===== config.mk =====
export PLATFORM = asap7
export DESIGN_NAME = csel_adder_pipe
export DESIGN_NICKNAME = d
export VERILOG_FILES = /design/src/rtl/csel_pkg.sv /design/src/rtl/csel_block.sv /design/src/rtl/csel_adder_pipe.sv
export SDC_FILE = /design/constraint.sdc
export NUM_CORES = 1
export LEC_CHECK = 0
export ABC_AREA = 0
export ABC_CLOCK_PERIOD_IN_PS = 418
export BUFFER_PORTS_ARGS = -buffer_cell BUFx2_ASAP7_75t_R
export CAP_MARGIN = 20
export CORE_UTILIZATION = 54
export CORNER = TC
export DETAILED_ROUTE_END_ITERATION = 8
export PLACE_DENSITY = 0.76
export SLEW_MARGIN = 20
export SYNTH_ARGS = -nofsm -noshare
export SYNTH_HDL_FRONTEND = slang
export SYNTH_SLANG_ARGS = --single-unit

===== constraint.sdc =====
# times in ps, capacitances in fF
create_clock -name clk -period 418 [get_ports clk]
set_input_delay 20.9 -clock clk [delete_from_list [all_inputs] [get_ports clk]]
set_output_delay 20.9 -clock clk [all_outputs]
set_load 1 [all_outputs]

===== src/rtl/csel_pkg.sv =====
`default_nettype none
// ============================================================================
// Module      : csel_pkg
// Description : Shared definitions for the pipelined carry-select adder.
//               Sizing helpers that turn the operand width, slice size and
//               slices-per-stage into the slice count and stage count, plus
//               the control part of the per-stage payload.
// Revision    : 1.0 - initial parametrised, pipelined release
// ============================================================================
package csel_pkg;

    // Integer ceiling division. A zero divisor yields 0 so that illegal
    // parameter sets reach the elaboration-time checks instead of a
    // divide-by-zero inside a constant expression.
    function automatic int unsigned ceil_div(input int unsigned n, input int unsigned d);
        if (d == 0) begin
            return 0;
        end
        return (n + d - 1) / d;
    endfunction

    // Number of carry-select slices across the operand.
    function automatic int unsigned num_blk(input int unsigned width, input int unsigned block);
        if (block == 0) begin
            return 0;
        end
        return width / block;
    endfunction

    // Number of pipeline stages. Never below 1, so array sizes stay legal
    // even when the parameter checks are about to reject the configuration.
    function automatic int unsigned num_stg(input int unsigned width, input int unsigned block,
                                            input int unsigned blk_per_stg);
        int unsigned n;
        n = ceil_div(num_blk(width, block), blk_per_stg);
        return (n == 0) ? 1 : n;
    endfunction

    // Control fields carried alongside the data in every stage register.
    //   valid : this slot holds a live operation
    //   carry : carry out of the highest slice resolved so far
    //   ovf   : signed overflow, only meaningful after the last stage
    typedef struct packed {
        logic valid;
        logic carry;
        logic ovf;
    } csel_ctl_t;

endpackage : csel_pkg
`default_nettype wire


===== src/rtl/csel_block.sv =====
`default_nettype none
// ============================================================================
// Module      : csel_block
// Description : One BLOCK-bit carry-select slice. With FIRST set it is a
//               plain ripple adder driven by the real carry-in. Otherwise it
//               evaluates two ripple chains (carry-in 0 and carry-in 1) and
//               picks one with the incoming carry, so the slice's own delay
//               overlaps with the carry arriving from below.
// Revision    : 1.0 - initial release
//
// Ports
//   i_a, i_b : BLOCK-bit operand slices (i_b already inverted for subtract)
//   i_cin    : carry into the slice
//   o_sum    : BLOCK-bit sum slice
//   o_cout   : carry out of the slice
// ============================================================================
module csel_block #(
    parameter int unsigned BLOCK = 4,
    parameter bit          FIRST = 1'b0
) (
    input  logic [BLOCK-1:0] i_a,
    input  logic [BLOCK-1:0] i_b,
    input  logic             i_cin,
    output logic [BLOCK-1:0] o_sum,
    output logic             o_cout
);

    // Bit-serial full-adder chain. Returns {carry_out, sum}.
    function automatic logic [BLOCK:0] ripple(input logic [BLOCK-1:0] x,
                                              input logic [BLOCK-1:0] y,
                                              input logic             ci);
        logic [BLOCK:0] r;
        logic           c;
        c = ci;
        for (int i = 0; i < BLOCK; i++) begin
            r[i] = x[i] ^ y[i] ^ c;
            c    = (x[i] & y[i]) | (c & (x[i] ^ y[i]));
        end
        r[BLOCK] = c;
        return r;
    endfunction

    if (FIRST) begin : g_ripple
        logic [BLOCK:0] w_r;

        assign w_r    = ripple(i_a, i_b, i_cin);
        assign o_sum  = w_r[BLOCK-1:0];
        assign o_cout = w_r[BLOCK];
    end else begin : g_select
        logic [BLOCK:0] w_r0;
        logic [BLOCK:0] w_r1;

        // Both outcomes are ready before the carry arrives; the carry only
        // steers the final mux.
        assign w_r0            = ripple(i_a, i_b, 1'b0);
        assign w_r1            = ripple(i_a, i_b, 1'b1);
        assign {o_cout, o_sum} = i_cin ? w_r1 : w_r0;
    end

endmodule : csel_block
`default_nettype wire


===== src/rtl/csel_adder_pipe.sv =====
`default_nettype none
// ============================================================================
// Module      : csel_adder_pipe
// Description : Parametrised, pipelined carry-select adder/subtractor with a
//               valid/ready handshake. Stage k resolves a group of
//               BLK_PER_STG slices and registers the low sum bits resolved
//               so far, the running carry and the operands still to be
//               added. A stalled output freezes the whole pipeline.
// Revision    : 1.0 - initial release
//
// Ports
//   clk       : rising-edge clock
//   rst_n     : asynchronous active-low reset, clears every stage
//   in_valid  : operands and mode present this cycle
//   in_ready  : operands accepted this cycle (low only while stalled)
//   a, b      : WIDTH-bit operands
//   cin       : carry-in, ignored in subtract mode
//   sub       : 0 -> a+b+cin, 1 -> a-b
//   out_valid : result present
//   out_ready : consumer takes the result
//   sum       : WIDTH-bit result
//   cout      : carry out of the MSB (no-borrow when subtracting)
//   ovf       : two's-complement signed overflow
// ============================================================================
module csel_adder_pipe
    import csel_pkg::*;
#(
    parameter int unsigned WIDTH       = 32,
    parameter int unsigned BLOCK       = 4,
    parameter int unsigned BLK_PER_STG = 2
) (
    input  logic             clk,
    input  logic             rst_n,
    input  logic             in_valid,
    output logic             in_ready,
    input  logic [WIDTH-1:0] a,
    input  logic [WIDTH-1:0] b,
    input  logic             cin,
    input  logic             sub,
    output logic             out_valid,
    input  logic             out_ready,
    output logic [WIDTH-1:0] sum,
    output logic             cout,
    output logic             ovf
);

    localparam int unsigned c_nblk = num_blk(WIDTH, BLOCK);
    localparam int unsigned c_nstg = num_stg(WIDTH, BLOCK, BLK_PER_STG);

    // ------------------------------------------------------------------
    // Parameter legality
    // ------------------------------------------------------------------
    if (BLOCK < 2) begin : g_bad_block
        $fatal(1, "csel_adder_pipe: BLOCK=%0d must be at least 2", BLOCK);
    end else if ((WIDTH == 0) || ((WIDTH % BLOCK) != 0)) begin : g_bad_width
        $fatal(1, "csel_adder_pipe: WIDTH=%0d must be a non-zero multiple of BLOCK=%0d",
               WIDTH, BLOCK);
    end else if (BLK_PER_STG < 1) begin : g_bad_bps
        $fatal(1, "csel_adder_pipe: BLK_PER_STG=%0d must be at least 1", BLK_PER_STG);
    end

    // Per-stage payload. 's' holds the resolved low sum bits; the upper
    // part of 'a'/'b' holds the operand bits still to be added. Bits that
    // are already resolved simply travel along unused.
    typedef struct packed {
        csel_ctl_t        ctl;
        logic [WIDTH-1:0] s;
        logic [WIDTH-1:0] a;
        logic [WIDTH-1:0] b;
    } stage_t;

    stage_t r_stg [c_nstg];
    stage_t w_nxt [c_nstg];
    stage_t w_prep;
    logic   w_stall;
    logic   w_unused;

    // ------------------------------------------------------------------
    // Operand preparation: subtract is a + ~b + 1.
    // ------------------------------------------------------------------
    always_comb begin
        w_prep           = '0;
        w_prep.ctl.valid = in_valid;
        w_prep.ctl.carry = sub ? 1'b1 : cin;
        w_prep.a         = a;
        w_prep.b         = sub ? ~b : b;
    end

    // ------------------------------------------------------------------
    // Stage datapaths
    // ------------------------------------------------------------------
    for (genvar k = 0; k < c_nstg; k++) begin : g_stage
        localparam int unsigned c_lo   = k * BLK_PER_STG;
        localparam int unsigned c_hi   = (((k + 1) * BLK_PER_STG) < c_nblk) ?
                                         ((k + 1) * BLK_PER_STG) : c_nblk;
        localparam int unsigned c_n    = c_hi - c_lo;
        localparam bit          c_last = (k == c_nstg - 1);

        stage_t               w_in;
        stage_t               w_out;
        logic [c_n*BLOCK-1:0] w_s;

        if (k == 0) begin : g_src_port
            assign w_in = w_prep;
        end else begin : g_src_reg
            assign w_in = r_stg[k-1];
        end

        for (genvar j = 0; j < c_n; j++) begin : g_slice
            localparam int unsigned c_bit = (c_lo + j) * BLOCK;

            logic w_ci;
            logic w_co;

            // The first slice of a stage takes the registered running
            // carry; the rest chain within the stage.
            if (j == 0) begin : g_ci_stage
                assign w_ci = w_in.ctl.carry;
            end else begin : g_ci_chain
                assign w_ci = g_slice[j-1].w_co;
            end

            csel_block #(
                .BLOCK (BLOCK),
                .FIRST ((c_lo + j) == 0)
            ) u_blk (
                .i_a    (w_in.a[c_bit +: BLOCK]),
                .i_b    (w_in.b[c_bit +: BLOCK]),
                .i_cin  (w_ci),
                .o_sum  (w_s[j*BLOCK +: BLOCK]),
                .o_cout (w_co)
            );
        end

        always_comb begin
            w_out                           = w_in;
            w_out.s[c_lo*BLOCK +: c_n*BLOCK] = w_s;
            w_out.ctl.carry                 = g_slice[c_n-1].w_co;
            w_out.ctl.ovf                   = 1'b0;
            if (c_last) begin
                // Carry into the MSB is recovered from a ^ b ^ sum there;
                // overflow is that carry XOR the carry out.
                w_out.ctl.ovf = w_in.a[WIDTH-1] ^ w_in.b[WIDTH-1] ^
                                w_out.s[WIDTH-1] ^ w_out.ctl.carry;
            end
        end

        assign w_nxt[k] = w_out;
    end

    // ------------------------------------------------------------------
    // Stage registers: a stall freezes every stage so no bubble is
    // squeezed out and ordering is preserved.
    // ------------------------------------------------------------------
    always_ff @(posedge clk or negedge rst_n) begin
        if (!rst_n) begin
            for (int k = 0; k < c_nstg; k++) begin
                r_stg[k] <= '0;
            end
        end else if (!w_stall) begin
            for (int k = 0; k < c_nstg; k++) begin
                r_stg[k] <= w_nxt[k];
            end
        end
    end

    // ------------------------------------------------------------------
    // Handshake and outputs
    // ------------------------------------------------------------------
    assign w_stall   = r_stg[c_nstg-1].ctl.valid && !out_ready;
    assign in_ready  = !w_stall;

    assign out_valid = r_stg[c_nstg-1].ctl.valid;
    assign sum       = r_stg[c_nstg-1].s;
    assign cout      = r_stg[c_nstg-1].ctl.carry;
    assign ovf       = r_stg[c_nstg-1].ctl.ovf;

    // Operand bits in the last register have nothing left to feed.
    assign w_unused  = ^{r_stg[c_nstg-1].a, r_stg[c_nstg-1].b};

endmodule : csel_adder_pipe
`default_nettype wire


# Word level (Yosys, flattened, before mapping)

Cells that the tools add are included.

$add $sub $neg: 0
$mul: 0
Divide/modulo/power cells: 0
Magnitude comparators: 0
Equal/unequal tests: 0
Shifts and indexed selects: 0
Mux-type cells: 9
Bitwise logic cells: 219
Reduce and logical (&&, ||, !) cells: 3

Operator list:

| kind                | count |
|---|---|
| $xor A1 B1 Y1       | 80 |
| $and A1 B1 Y1       | 78 |
| $or A1 B1 Y1        | 53 |
| $mux W5             | 7 |
| $mux W32            | 1 |
| $not A32 Y32        | 1 |
| $not A1 Y1          | 7 |
| $logic_not A1 Y1    | 2 |
| $logic_and A1 B1 Y1 | 1 |
| $mux W1             | 1 |

Register bits after elaboration: 281
Latch bits: 0
RAM bits: 0
ROM bits: 0
Input bits: 70
Output and inout port bits: 36
Logic and storage cells: 250
Memories: 0

# Logic depth before layout (Yosys ltp)

Gate-level depths: netlist (run 1).

Depth after elaboration: 12
Mapped depth: 17
Gate-level depth less buffers: 17

# By module

A second synthesis (run 1) with hierarchy kept.

Cell total of the unflattened synthesis: 819
Area, all modules: 129.237 sq um

Modules (own cells, without submodules):

| module                                        | instances | cells an instance | area each (sq um) | sequential area each (sq um) |
|---|---|---|---|---|
| csel_adder_pipe                               | 1         | 723               | 118.346           | 70.130 |
| csel_block at g_stage[0].g_slice[1].u_blk ... | 7         | 12                | 1.356             | 0.000 |
| csel_block at g_stage[0].g_slice[0].u_blk     | 1         | 12                | 1.400             | 0.000 |

# Worst setup path before layout (run 1)

Ideal clock, no wire load.

Kind: reg2reg
Start point: reg r_stg, in the netlist g_stage[3].g_slice[0].w_ci
End point: reg r_stg, in the netlist ovf
Library setup time: 8.5 ps
Data arrival time: 459.4 ps
Required time: 409.5 ps
Setup slack: -49.9 ps
Cell stages (with the launch flop): 18
Buffers on the path: 0
Period minus slack after synthesis: 467.9 ps
Path through: DFFASRHQNx1 MAJx2 INVx1 FAx1 INVx1 FAx1 INVx1 FAx1 MAJx2 INVx1 FAx1 INVx1 FAx1 INVx1 FAx1 XOR2x2 AND2x2 AO21x1

Cells in the longest elaborated chain, start to end: 4

Ends and longest elaborated chain:

| element                          | line                   | RTL |
|---|---|---|
| start: declaration               | csel_adder_pipe.sv:72  | `stage_t r_stg [c_nstg];` |
| start signal: indexed assignment | csel_adder_pipe.sv:162 | `r_stg[k] <= w_nxt[k];` |
| $mux W5 * (2 in series)          | csel_block.sv:57       | `assign {o_cout, o_sum} = i_cin ? w_r1 : w_r0;` |
| $xor A1 B1 Y1                    | csel_adder_pipe.sv:143 | `w_out.ctl.ovf = w_in.a[WIDTH-1] ^ w_in.b[WIDTH-1] ^` |
| $xor A1 B1 Y1 *                  | csel_adder_pipe.sv:144 | `w_out.s[WIDTH-1] ^ w_out.ctl.carry;` |

Every way passes the cells marked *; elsewhere a longest branch is shown, timed or not.
A chain may end at the register's enable or synchronous reset.

# Worst setup path in the final report (run 1)

Start point: reg r_stg, in the netlist g_stage[3].w_in[24]
End point: reg r_stg, in the netlist sum[31]

Cells in the longest elaborated chain, start to end: 10
Elaborated cells between the ends (all ways): 17
Classes of those cells: mux (2); bitwise (15)

Ends and longest elaborated chain:

| element                                               | line             | RTL |
|---|---|---|
| $and A1 B1 Y1 / $xor A1 B1 Y1 (equally long branches) | --               |  |
| $or A1 B1 Y1                                          | csel_block.sv:37 | `c = (x[i] & y[i]) \| (c & (x[i] ^ y[i]));` |
| $and A1 B1 Y1                                         | csel_block.sv:37 |  |
| $or A1 B1 Y1                                          | csel_block.sv:37 |  |
| $and A1 B1 Y1                                         | csel_block.sv:37 |  |
| $or A1 B1 Y1                                          | csel_block.sv:37 |  |
| $and A1 B1 Y1                                         | csel_block.sv:37 |  |
| $or A1 B1 Y1                                          | csel_block.sv:37 |  |
| $mux W5 * (2 in series)                               | csel_block.sv:57 |  |

Marked as above.

==> impl_metrics.ini, run 1 <==
[sta]
timing.final.max_slew_violations = 0
finalWorstSetupSlack_ps = -34.8
final_hold_viol_count = 0
finalSetupTns_ps = -81.3
fin_crit_ps = 453
worst_clock_skew_ps = 6.61
number_of_setup_violations_in_the_final_report = 4
tightestPinTransition_ps = 150
fmax_mhz = 2210
finalCritPeriodShare_pct = 108
unrepaired_setup_endpoints_after_global_routing = yes
max_slew_headroom_at_the_worst_pin_pct = 53.1

[floorplanning]
placement_rows = 56
effective_utilization_at_floorplan_pct = 55.3
core_area_um2 = 232
boundaryPins = 106
die-height_um = 17.4
dieWidth_um = 17.4
dieArea_um2 = 303

[detailed_routing]
m4RoutedLength_um = 228
viasPerCell = 6.04
drc_errors = 0
route.detailed.wl_per_inst_um = 1.62
antenna_violating_nets_post_route = 0
m3RoutedLength_um = 1020
postRouteWirelength_um = 2170
total_vias_in_the_final_route = 8099
drtIter0Drc = 247
m2_length_um = 824
detail_route.first_pass.iterations = 4

[pwr]
power.combinational.fraction_pct = 43.2
total_switching_power_mw = 0.856
worst_ir_drop_vdd_v = 0.00568
switching_share_of_power_pct = 34.3
clock_power_share_pct = 17.0
seq_power_share_pct = 39.8
power.internal_mw = 1.64
leakage_nw = 104
pwr_density_cell_nw_per_um2 = 15300

[worst_setup_path]
worstPathBufferInverterCount = 6
setup.worst_path.end_class = flop
setup.worst_path.start_class = flop
worst_ep_arrival_time_ps = 518
standard_cell_with_the_maximum_stage_delay_on_the_critical_path = DFFASRHQNx1_ASAP7_75t_R
cpPeakStageDelay_ps = 65
critical-path-top-delay-family = adder cells
path_class = flop to flop
required_ps = 483
cpMostUsedCell = FAx1_ASAP7_75t_R
register_to_register_path_setup_slack_ps = -35
critPathMaxFanout = 2
cp_cell_sequence = MAJx2, INVx2, FAx1, INVx1, FAx1, INVx1, FAx1, MAJx2, INVx2, FAx1, INVx1, FAx1, INVx1, FAx1, NAND2x1, OA21x2

[logic_synthesis]
synthCells = 775
synth.yosys.warnings = 1
post_synth_num_cell_types = 22
avgSynthCellArea_um2 = 0.165
synth-seq-cells = 185
synth.cell_area_um2 = 128
proportion_of_synthesized_chip_area_in_sequential_cells_pct = 54.7

[global_routing]
grt_util_overall_pct = 9.09
grt_pass1_wl_um = 3590
grt-ovfl-total = 0
grt_max_degree = 98
grt_pass1_vias = 7646

[cts]
clk-insertion-delay-late_ps = 86
cts_buffers = 17
htree_num_levels = 4
cts_root_buf = BUFx4_ASAP7_75t_R
cts_tree = built
clockBufferDepth = 2
clkSinkCount = 185
worst_setup_hold_path_clk_slew_ps = 18

[cells_and_area]
antennaDiodeCount = 0
flow.area_growth_from_synthesis_pct = 27.0
regArea_um2 = 70.1
ratio_of_cells_with_drive_above_1_in_the_final_layout_pct = 42.3
area_occupied_by_multi_input_gates_um2 = 49.1
fillCellCount = 1144
final_cell_area_um2 = 163
final-instance-count-excl-fill = 1340
fin_util_pct = 70.2
finalNetCount = 1310

[placement]
globalplace.congestion = 0.549
place.detailed.instances = 1159
count_of_port_buffers_added_during_placement = 105
area_after_detailed_placement_um2 = 145
place_hpwl_um = 1390

[worst_hold_path]
hp_class = input pin to async pin

[run_status]
violations_in_the_final_reports = setup timing
outcome = finished, violations left

[run]
number_of_max_capacitance_violations_reported = 0
## power groups by stage
stage	Combinational (mW)	Sequential, mW	Clock (mW)
floorplan	0.860	0.994	0
global placement	1.00	1.01	0
detailed placement	1.02	1.01	0
CTS	1.07	0.997	0.427
global route	1.14	1.01	0.442
finish	1.08	0.995	0.424
## kinds of logic (layout without fill, tap and decap cells)
family	after synthesis	count (layout)	synth area share, %
AND/OR/NAND/NOR	187	187	12.8
flip-flops	185	185	54.7
AO/OA/AOI/OAI	184	184	14.9
buffers and inverters	139	408	6.99
XOR/XNOR	47	47	5.88
adder cells (fa/ha/maj)	32	32	4.70
other	1	185	0.0341
## cell usage after synthesis
master                   count  area share [%]
TIEHIx1_ASAP7_75t_R          1           0.034
OA21x2_ASAP7_75t_R          62             4.9
XNOR2x2_ASAP7_75t_R         10             1.3
INVx3_ASAP7_75t_R            1           0.057
OR2x2_ASAP7_75t_R            1           0.068
BUFx3_ASAP7_75t_R           22             1.5
FAx1_ASAP7_75t_R            25             4.0
BUFx12f_ASAP7_75t_R          4            0.82
AO21x1_ASAP7_75t_R          50             3.4
XOR2x2_ASAP7_75t_R          37             4.6
MAJx2_ASAP7_75t_R            7            0.72
AOI21x1_ASAP7_75t_R         69             6.3
NOR2x1_ASAP7_75t_R          37             2.5
BUFx6f_ASAP7_75t_R           5            0.57
BUFx4f_ASAP7_75t_R           3            0.27
OAI21x1_ASAP7_75t_R          3            0.27
BUFx2_ASAP7_75t_R           10            0.57
AND2x2_ASAP7_75t_R          82             5.6
NOR2x2_ASAP7_75t_R           1            0.11
INVx1_ASAP7_75t_R           94             3.2
NAND2x1_ASAP7_75t_R         66             4.5
DFFASRHQNx1_ASAP7_75t_R    185              55
## layout make-up
type | count | area share [%]
sequential | 185 | 43.1
multi-input combinational | 450 | 30.1
timing repair buffer | 281 | 13.4
tie | 185 | 4.97
inverter | 95 | 2.70
clock buffer | 20 | 2.43
tap | 112 | 2.01
clock inverter | 12 | 1.30
## state kept, by name (all words and copies together), names as in the netlist
signal / count
g_stage.w_in: 147
out_valid: 1
cout: 1
ovf: 1
g_stage.g_slice.w_ci: 3
sum: 32
## repair_timing
action,in CTS,in global routing
endpoints found under the hold margin,138,0
setup endpoints to repair,5,6
setup buffers,3,1
pin swaps,1,1
hold buffers,144,0
## through the flow
step                      total power, mW  hold slack (ps)  setup slack, ps
after floorplan                      1.85           -0.263            -27.7
after global placement               2.01             45.5            -28.4
after CTS                            2.49             1.95            -35.9
after detailed placement             2.03             45.6            -35.9
after global routing                 2.59            0.218            -56.8
final                                2.50             3.46            -34.8
## cell usage in the layout (no fill, tap or decap)
| cell type | netlist | final |
|---|---|---|
| AND2x2_ASAP7_75t_R | 82 | 82 |
| AO21x1_ASAP7_75t_R | 50 | 50 |
| AOI21x1_ASAP7_75t_R | 69 | 69 |
| BUFx10_ASAP7_75t_R | 0 | 19 |
| BUFx16f_ASAP7_75t_R | 0 | 2 |
| BUFx2_ASAP7_75t_R | 10 | 247 |
| BUFx3_ASAP7_75t_R | 22 | 27 |
| BUFx4_ASAP7_75t_R | 0 | 1 |
| BUFx5_ASAP7_75t_R | 0 | 1 |
| BUFx6f_ASAP7_75t_R | 5 | 2 |
| BUFx8_ASAP7_75t_R | 0 | 2 |
| CKINVDCx5p33_ASAP7_75t_R | 0 | 2 |
| CKINVDCx6p67_ASAP7_75t_R | 0 | 2 |
| DFFASRHQNx1_ASAP7_75t_R | 185 | 185 |
| FAx1_ASAP7_75t_R | 25 | 25 |
| INVx1_ASAP7_75t_R | 94 | 88 |
| INVx11_ASAP7_75t_R | 0 | 1 |
| INVx2_ASAP7_75t_R | 0 | 6 |
| INVx3_ASAP7_75t_R | 1 | 3 |
| INVx4_ASAP7_75t_R | 0 | 1 |
| INVx6_ASAP7_75t_R | 0 | 4 |
| MAJx2_ASAP7_75t_R | 7 | 7 |
| NAND2x1_ASAP7_75t_R | 66 | 66 |
| NOR2x1_ASAP7_75t_R | 37 | 37 |
| NOR2x2_ASAP7_75t_R | 1 | 1 |
| OA21x2_ASAP7_75t_R | 62 | 62 |
| OAI21x1_ASAP7_75t_R | 3 | 3 |
| OR2x2_ASAP7_75t_R | 1 | 1 |
| TIEHIx1_ASAP7_75t_R | 1 | 185 |
| XNOR2x2_ASAP7_75t_R | 10 | 10 |
| XOR2x2_ASAP7_75t_R | 37 | 37 |
## final timing paths
path | cells after the start | end | startpoint
worst max-delay path | 16 | sum[31] | g_stage[3].w_in[24]
worst min-delay path | 5 | g_stage[3].w_in[26] | rst_n
worst max register to register | 16 | sum[31] | g_stage[3].w_in[24]
worst min register to register | 1 | g_stage[3].w_in[64] | g_stage[2].w_in[64]
max in group asynchronous | 5 | g_stage[1].w_in[42] | rst_n
min in group clk | 6 | g_stage[1].w_in[44] | a[12]
## worst reg2reg max path, stage by stage, from the launching register on
cell,delay (ps)
DFFASRHQNx1_ASAP7_75t_R,65
MAJx2_ASAP7_75t_R,33
INVx2_ASAP7_75t_R,8
FAx1_ASAP7_75t_R,19
INVx1_ASAP7_75t_R,17
FAx1_ASAP7_75t_R,22
INVx1_ASAP7_75t_R,17
FAx1_ASAP7_75t_R,28
MAJx2_ASAP7_75t_R,33
INVx2_ASAP7_75t_R,8
FAx1_ASAP7_75t_R,21
INVx1_ASAP7_75t_R,18
FAx1_ASAP7_75t_R,29
INVx1_ASAP7_75t_R,19
FAx1_ASAP7_75t_R,53
NAND2x1_ASAP7_75t_R,17
OA21x2_ASAP7_75t_R,26
## layer usage
| layer | global-route usage (%) | vias to the layer above | part of all wire (%) |
|---|---|---|---|
| M1 | - | 3033 | - |
| M2 | 22.6 | 4476 | 38 |
| M3 | 16.9 | 502 | 47 |
| M4 | 2.62 | 88 | 11 |
| M5 | 3.20 | 0 | 4.1 |
| M6 | 0 | 0 | 0 |
| M7 | 0 | - | 0 |
(Power assumes the default switching activity.)
==> run 2, diff against run 1 <==
--- a/config.mk
+++ b/config.mk
@@ -12,6 +12,7 @@
 export CORE_UTILIZATION = 54
 export CORNER = TC
 export DETAILED_ROUTE_END_ITERATION = 8
+export MAX_ROUTING_LAYER = M5
 export PLACE_DENSITY = 0.76
 export SLEW_MARGIN = 20
 export SYNTH_ARGS = -nofsm -noshare
==> run 2 against run 1 <==
  * Critical endpoint unchanged
  * Clock skew is 0.44 ps lower
  * Utilization barely moved
  * Combinational power hardly changed
  * The flow still finishes with violations (setup timing)
  * Count of clock-buffer cells in the layout decreased by 2
  * Sequential power is essentially flat
  * Non-clock buffer count decreased by 3
==> impl_metrics.ini, run 2 (synthesis gave the netlist of run 1 again) <==
[global_routing]
grt_pass1_wl_um = 3590
grt_pass1_vias = 7545
grt_max_degree = 97
grt-ovfl-total = 0
grt_util_overall_pct = 11.7

[detailed_routing]
m3RoutedLength_um = 1010
drtIter0Drc = 216
m2_length_um = 853
postRouteWirelength_um = 2120
antenna_violating_nets_post_route = 0
detail_route.first_pass.iterations = 4
m4RoutedLength_um = 196
route.detailed.wl_per_inst_um = 1.59
viasPerCell = 5.97
total_vias_in_the_final_route = 7988
drc_errors = 0

[placement]
pre_cts_ws_ps = -34.8
place.detailed.instances = 1158
globalplace.congestion = 0.608
place_hpwl_um = 1370
count_of_port_buffers_added_during_placement = 105

[floorplanning]
placement_rows = 56
dieArea_um2 = 303
effective_utilization_at_floorplan_pct = 55.3
dieWidth_um = 17.4
die-height_um = 17.4
core_area_um2 = 232
boundaryPins = 106

[run]
number_of_max_capacitance_violations_reported = 0

[cells_and_area]
flow.area_growth_from_synthesis_pct = 26.9
ratio_of_cells_with_drive_above_1_in_the_final_layout_pct = 42.2
most_frequent_standard_cell_in_the_layout_excluding_fill_and_tap_cells = BUFx2_ASAP7_75t_R
antennaDiodeCount = 0
final-instance-count-excl-fill = 1337
finalNetCount = 1307
largest_register_ffs = 147
fin_util_pct = 70.2
most-common-layout-cells = BUFx2_ASAP7_75t_R, DFFASRHQNx1_ASAP7_75t_R, TIEHIx1_ASAP7_75t_R

[cts]
clkSinkCount = 185
clockBufferDepth = 2
htree_num_levels = 4
cts_root_buf = BUFx4_ASAP7_75t_R
worst_setup_hold_path_clk_slew_ps = 21
cts_tree = built
cts_buffers = 17
clk-insertion-delay-late_ps = 86

[pwr]
worst_ir_drop_vdd_v = 0.00673
leakage_nw = 104
pwr_density_cell_nw_per_um2 = 15300

[worst_setup_path]
register_to_register_path_setup_slack_ps = -36
setup.worst_path.end_class = flop
required_ps = 483
setup.worst_path.start_class = flop
worst_ep_arrival_time_ps = 519
path_class = flop to flop
critPathMaxFanout = 2

[sta]
final_hold_viol_count = 0
worst_clock_skew_ps = 6.17
max_slew_headroom_at_the_worst_pin_pct = 54.5
fin_crit_ps = 454
number_of_setup_violations_in_the_final_report = 4
fmax_mhz = 2200
timing.final.max_slew_violations = 0
tightestPinTransition_ps = 146
unrepaired_setup_endpoints_after_global_routing = yes
finalCritPeriodShare_pct = 109
finalWorstSetupSlack_ps = -35.5

[run_status]
outcome = finished, violations left
violations_in_the_final_reports = setup timing

[worst_hold_path]
hp_class = input pin to flop
## run 2: cell count changes in the layout (fill, tap and decap cells not counted), sizes merged
cell     previous run  this run
INV               103       104
BUF               301       296
CKINVDC             4         5
## run 2: timing repair
action | 4_1_cts | 5_1_grt
pin swaps | 1 | 1
setup buffers | 2 | 0
hold buffers | 144 | 0
endpoints found under the setup margin | 5 | 6
endpoints found under the hold margin | 139 | 0
## run 2: final timing paths
kind                                     start             endpoint  cells past startpoint
setup / recovery           g_stage[3].w_in[24]              sum[31]                     16
hold / removal                           a[16]  g_stage[1].w_in[48]                      5
setup reg to reg           g_stage[3].w_in[24]              sum[31]                     16
hold reg to reg            g_stage[3].w_in[98]            out_valid                      1
max in group asynchronous                rst_n  g_stage[1].w_in[64]                      5
min in group asynchronous                rst_n  g_stage[2].w_in[29]                      5
## run 2: through the flow
| stage | setup TNS, ps | power (mW) | hold WS, ps | instance area (um2) |
|---|---|---|---|---|
| CTS | -101 | 2.49 | 0.839 | 162 |
| global route | -184 | 2.57 | 0.0908 | 163 |
| finish | -92.4 | 2.49 | 3.53 | 163 |
| floorplan | -63.1 | 1.85 | -0.263 | 137 |
| detailed placement | -109 | 2.03 | 45.7 | 145 |
| global placement | -60.4 | 2.01 | 45.5 | 145 |
## run 2: critical path, cell delays in order (launching register included)
cell,delay [ps]
DFFASRHQNx1_ASAP7_75t_R,64
MAJx2_ASAP7_75t_R,32
INVx2_ASAP7_75t_R,8
FAx1_ASAP7_75t_R,20
INVx1_ASAP7_75t_R,17
FAx1_ASAP7_75t_R,24
INVx1_ASAP7_75t_R,18
FAx1_ASAP7_75t_R,28
MAJx2_ASAP7_75t_R,33
INVx2_ASAP7_75t_R,8
FAx1_ASAP7_75t_R,19
INVx1_ASAP7_75t_R,17
FAx1_ASAP7_75t_R,28
INVx1_ASAP7_75t_R,19
FAx1_ASAP7_75t_R,54
NAND2x1_ASAP7_75t_R,18
OA21x2_ASAP7_75t_R,27
## run 2: layer usage
metal | global-route usage [%] | part of all wire [%]
M6 | - | 0
M2 | 22.9 | 40
M7 | - | 0
M5 | 2.42 | 3.0
M3 | 16.9 | 48
M4 | 2.49 | 9.2
## run 2: area by class of cell
class | count | area (um2)
clock buffer | 18 | 3.54
clock inverter | 14 | 2.58
fill | 1162 | 69.2
inverter | 95 | 4.39
multi-input combinational | 450 | 49.1
sequential | 185 | 70.1
tap | 112 | 3.27
tie | 185 | 8.09
timing repair buffer | 278 | 21.7
## run 2: power by group
group / switching, mW / leakage, nW / internal, mW
clock network: 0.221 / 7.34 / 0.199
registers: 0.136 / 33.9 / 0.858
logic: 0.508 / 62.8 / 0.564
==> run 3, diff against run 2 <==
--- a/config.mk
+++ b/config.mk
@@ -9,11 +9,13 @@
 export ABC_CLOCK_PERIOD_IN_PS = 418
 export BUFFER_PORTS_ARGS = -buffer_cell BUFx2_ASAP7_75t_R
 export CAP_MARGIN = 20
-export CORE_UTILIZATION = 54
+export CELL_PAD_IN_SITES_DETAIL_PLACEMENT = 1
+export CELL_PAD_IN_SITES_GLOBAL_PLACEMENT = 2
+export CORE_UTILIZATION = 38
 export CORNER = TC
 export DETAILED_ROUTE_END_ITERATION = 8
 export MAX_ROUTING_LAYER = M5
-export PLACE_DENSITY = 0.76
+export PLACE_DENSITY = 0.75
 export SLEW_MARGIN = 20
 export SYNTH_ARGS = -nofsm -noshare
 export SYNTH_HDL_FRONTEND = slang
==> run 3 against run 2 <==
  * The run still ends with setup timing unresolved
  * Critical path depth is the same
  * Combinational power is essentially flat
  * Fmax grew 0.86%
  * Sequential power is essentially flat
  * Utilization shrank 20 points
  * Via count shrank 1.8%
  * Clock power grew 4%
  * Register-to-register slack gained 4 ps
  * Die area grew 37%
  * Largest power group unchanged
==> impl_metrics.ini, run 3 (synthesis gave the netlist of run 1 again) <==
[cts]
clockBufferDepth = 2
cts_buffers = 17
clk-insertion-delay-late_ps = 87
htree_num_levels = 4
worst_setup_hold_path_clk_slew_ps = 19
cts_root_buf = BUFx4_ASAP7_75t_R
cts_tree = built
clkSinkCount = 185

[sta]
fin_crit_ps = 450
unrepaired_setup_endpoints_after_global_routing = yes
timing.final.max_slew_violations = 0
tightestPinTransition_ps = 224
worst_clock_skew_ps = 6.78
max_slew_headroom_at_the_worst_pin_pct = 29.9
finalCritPeriodShare_pct = 108
finalSetupTns_ps = -72.9
fmax_mhz = 2220
final_hold_viol_count = 0
finalWorstSetupSlack_ps = -31.7
number_of_setup_violations_in_the_final_report = 4

[pwr]
seq_power_share_pct = 39.7
total_switching_power_mw = 0.851
power.combinational.fraction_pct = 42.9
clock_power_share_pct = 17.4
leakage_nw = 106
worst_ir_drop_vdd_v = 0.00385
pwr_density_cell_nw_per_um2 = 15200
power.internal_mw = 1.66
switching_share_of_power_pct = 33.9

[run_status]
violations_in_the_final_reports = setup timing
outcome = finished, violations left

[worst_setup_path]
timing.critical_path.depth = 16
cpMostUsedCell = FAx1_ASAP7_75t_R
critPathMaxFanout = 2
cp_cell_sequence = MAJx2, INVx2, FAx1, INVx1, FAx1, INVx1, FAx1, MAJx2, INVx2, FAx1, INVx1, FAx1, INVx1, FAx1, NAND2x1, OA21x2
setup.worst_path.end_class = flop
worstPathBufferInverterCount = 6
register_to_register_path_setup_slack_ps = -32
r2r-end = sum[31]
cpPeakStageDelay_ps = 64
worst_setup_path_start = g_stage[3].w_in[24]
critical-path-top-delay-family = adder cells
required_ps = 484
path_class = flop to flop
ff2ff_path_depth = 16
setup.worst_path.start_class = flop
start_of_the_worst_register_to_register_path = g_stage[3].w_in[24]
worst_ep_arrival_time_ps = 516
critical_path_capture_point = sum[31]
standard_cell_with_the_maximum_stage_delay_on_the_critical_path = DFFASRHQNx1_ASAP7_75t_R

[worst_hold_path]
timing.hold.worst_path_depth = 5
hold_path.startpoint = out_ready
hp_class = input pin to flop

[detailed_routing]
m4RoutedLength_um = 122
detail_route.first_pass.iterations = 3
route.detailed.wl_per_inst_um = 1.72
drc_errors = 0
total_vias_in_the_final_route = 7848
m3RoutedLength_um = 1060
antenna_violating_nets_post_route = 0
drtIter0Drc = 246
viasPerCell = 5.70
m2_length_um = 1110
postRouteWirelength_um = 2370

[floorplanning]
dieWidth_um = 20.4
effective_utilization_at_floorplan_pct = 38.7
die-height_um = 20.4
core_area_um2 = 331
boundaryPins = 106
dieArea_um2 = 415
placement_rows = 67

[placement]
pre_cts_ws_ps = -35.1
place.detailed.instances = 1178
count_of_port_buffers_added_during_placement = 105
place_hpwl_um = 1510
globalplace.congestion = 0.561

[global_routing]
grt_util_overall_pct = 9.53
grt_max_degree = 136
grt-ovfl-total = 0
grt_pass1_vias = 7653
grt_pass1_wl_um = 3890

[cells_and_area]
largest_register_ffs = 147
finalNetCount = 1325
most-common-layout-cells = BUFx2_ASAP7_75t_R, DFFASRHQNx1_ASAP7_75t_R, TIEHIx1_ASAP7_75t_R
antennaDiodeCount = 0
flow.area_growth_from_synthesis_pct = 28.4
ratio_of_cells_with_drive_above_1_in_the_final_layout_pct = 43.0
final-instance-count-excl-fill = 1377
most_frequent_standard_cell_in_the_layout_excluding_fill_and_tap_cells = BUFx2_ASAP7_75t_R
fin_util_pct = 49.7

[run]
number_of_max_capacitance_violations_reported = 0
==> run 3: cell types whose count changed in the layout (fill, tap and decap cells not counted), moves of 2 or more <==
cell                      change
BUFx10_ASAP7_75t_R            +3
BUFx3_ASAP7_75t_R             -2
CKINVDCx6p67_ASAP7_75t_R      -2
BUFx2_ASAP7_75t_R            +18
BUFx6f_ASAP7_75t_R            +5
BUFx8_ASAP7_75t_R             -2
INVx6_ASAP7_75t_R             -2
==> run 3: layer usage <==
layer  track usage [%]  part of all wire, %
M7                   -                    0
M6                   -                    0
M5                1.99                  3.2
M4                2.06                  5.2
M3                13.1                   45
M2                19.0                   47
==> run 3: through the flow <==
step | hold WS (ps) | power, mW | instance area (um2)
2_1_floorplan | -0.263 | 1.85 | 137
3_3_place_gp | 45.1 | 2.02 | 146
3_5_place_dp | 45.6 | 2.03 | 146
4_1_cts | 0.388 | 2.52 | 163
5_1_grt | 0.440 | 2.61 | 165
6_report | 2.17 | 2.51 | 165
==> run 3: worst min path at each step <==
stage	slack [ps]	to
3_3_place_gp	45	g_stage[1].w_in[30]
5_1_grt	0.4	g_stage[1].w_in[98]
6_report	2	out_valid
4_1_cts	0.4	g_stage[1].w_in[40]
3_5_place_dp	46	g_stage[1].w_in[30]
2_1_floorplan	-0.3	cout
==> run 3: power by group through the flow <==
stage | Clock, mW | Combinational, mW | Sequential (mW)
after CTS | 0.445 | 1.07 | 1.00
after detailed placement | 0 | 1.02 | 1.01
after global routing | 0.458 | 1.14 | 1.01
final | 0.437 | 1.08 | 0.995
after global placement | 0 | 1.01 | 1.01
after floorplan | 0 | 0.860 | 0.994
==> run 3: cell type report <==
cell class	instances	area, um2
sequential	185	70.1
inverter	95	4.39
timing repair buffer	296	23.2
multi-input combinational	450	49.1
tie	185	8.09
tap	134	3.91
clock inverter	9	1.31
clock buffer	23	4.46
fill	2196	167
==> run 3: worst reg2reg max path, delay by kind of cell, from the launching register on <==
family                   cells  stage delay, ps
adder cells (fa/ha/maj)      8             236
AND/OR/NAND/NOR              1              17
buffers and inverters        6              87
flip-flops                   1              64
AO/OA/AOI/OAI                1              25
==> run 3: what timing repair did <==
item                                   4_1_cts  5_1_grt
gates resized for setup                      3        0
endpoints found under the hold margin      113       15
pin swaps                                    1        1
hold buffers                               156        4
setup buffers                                2        2
setup endpoints to repair                    5        6
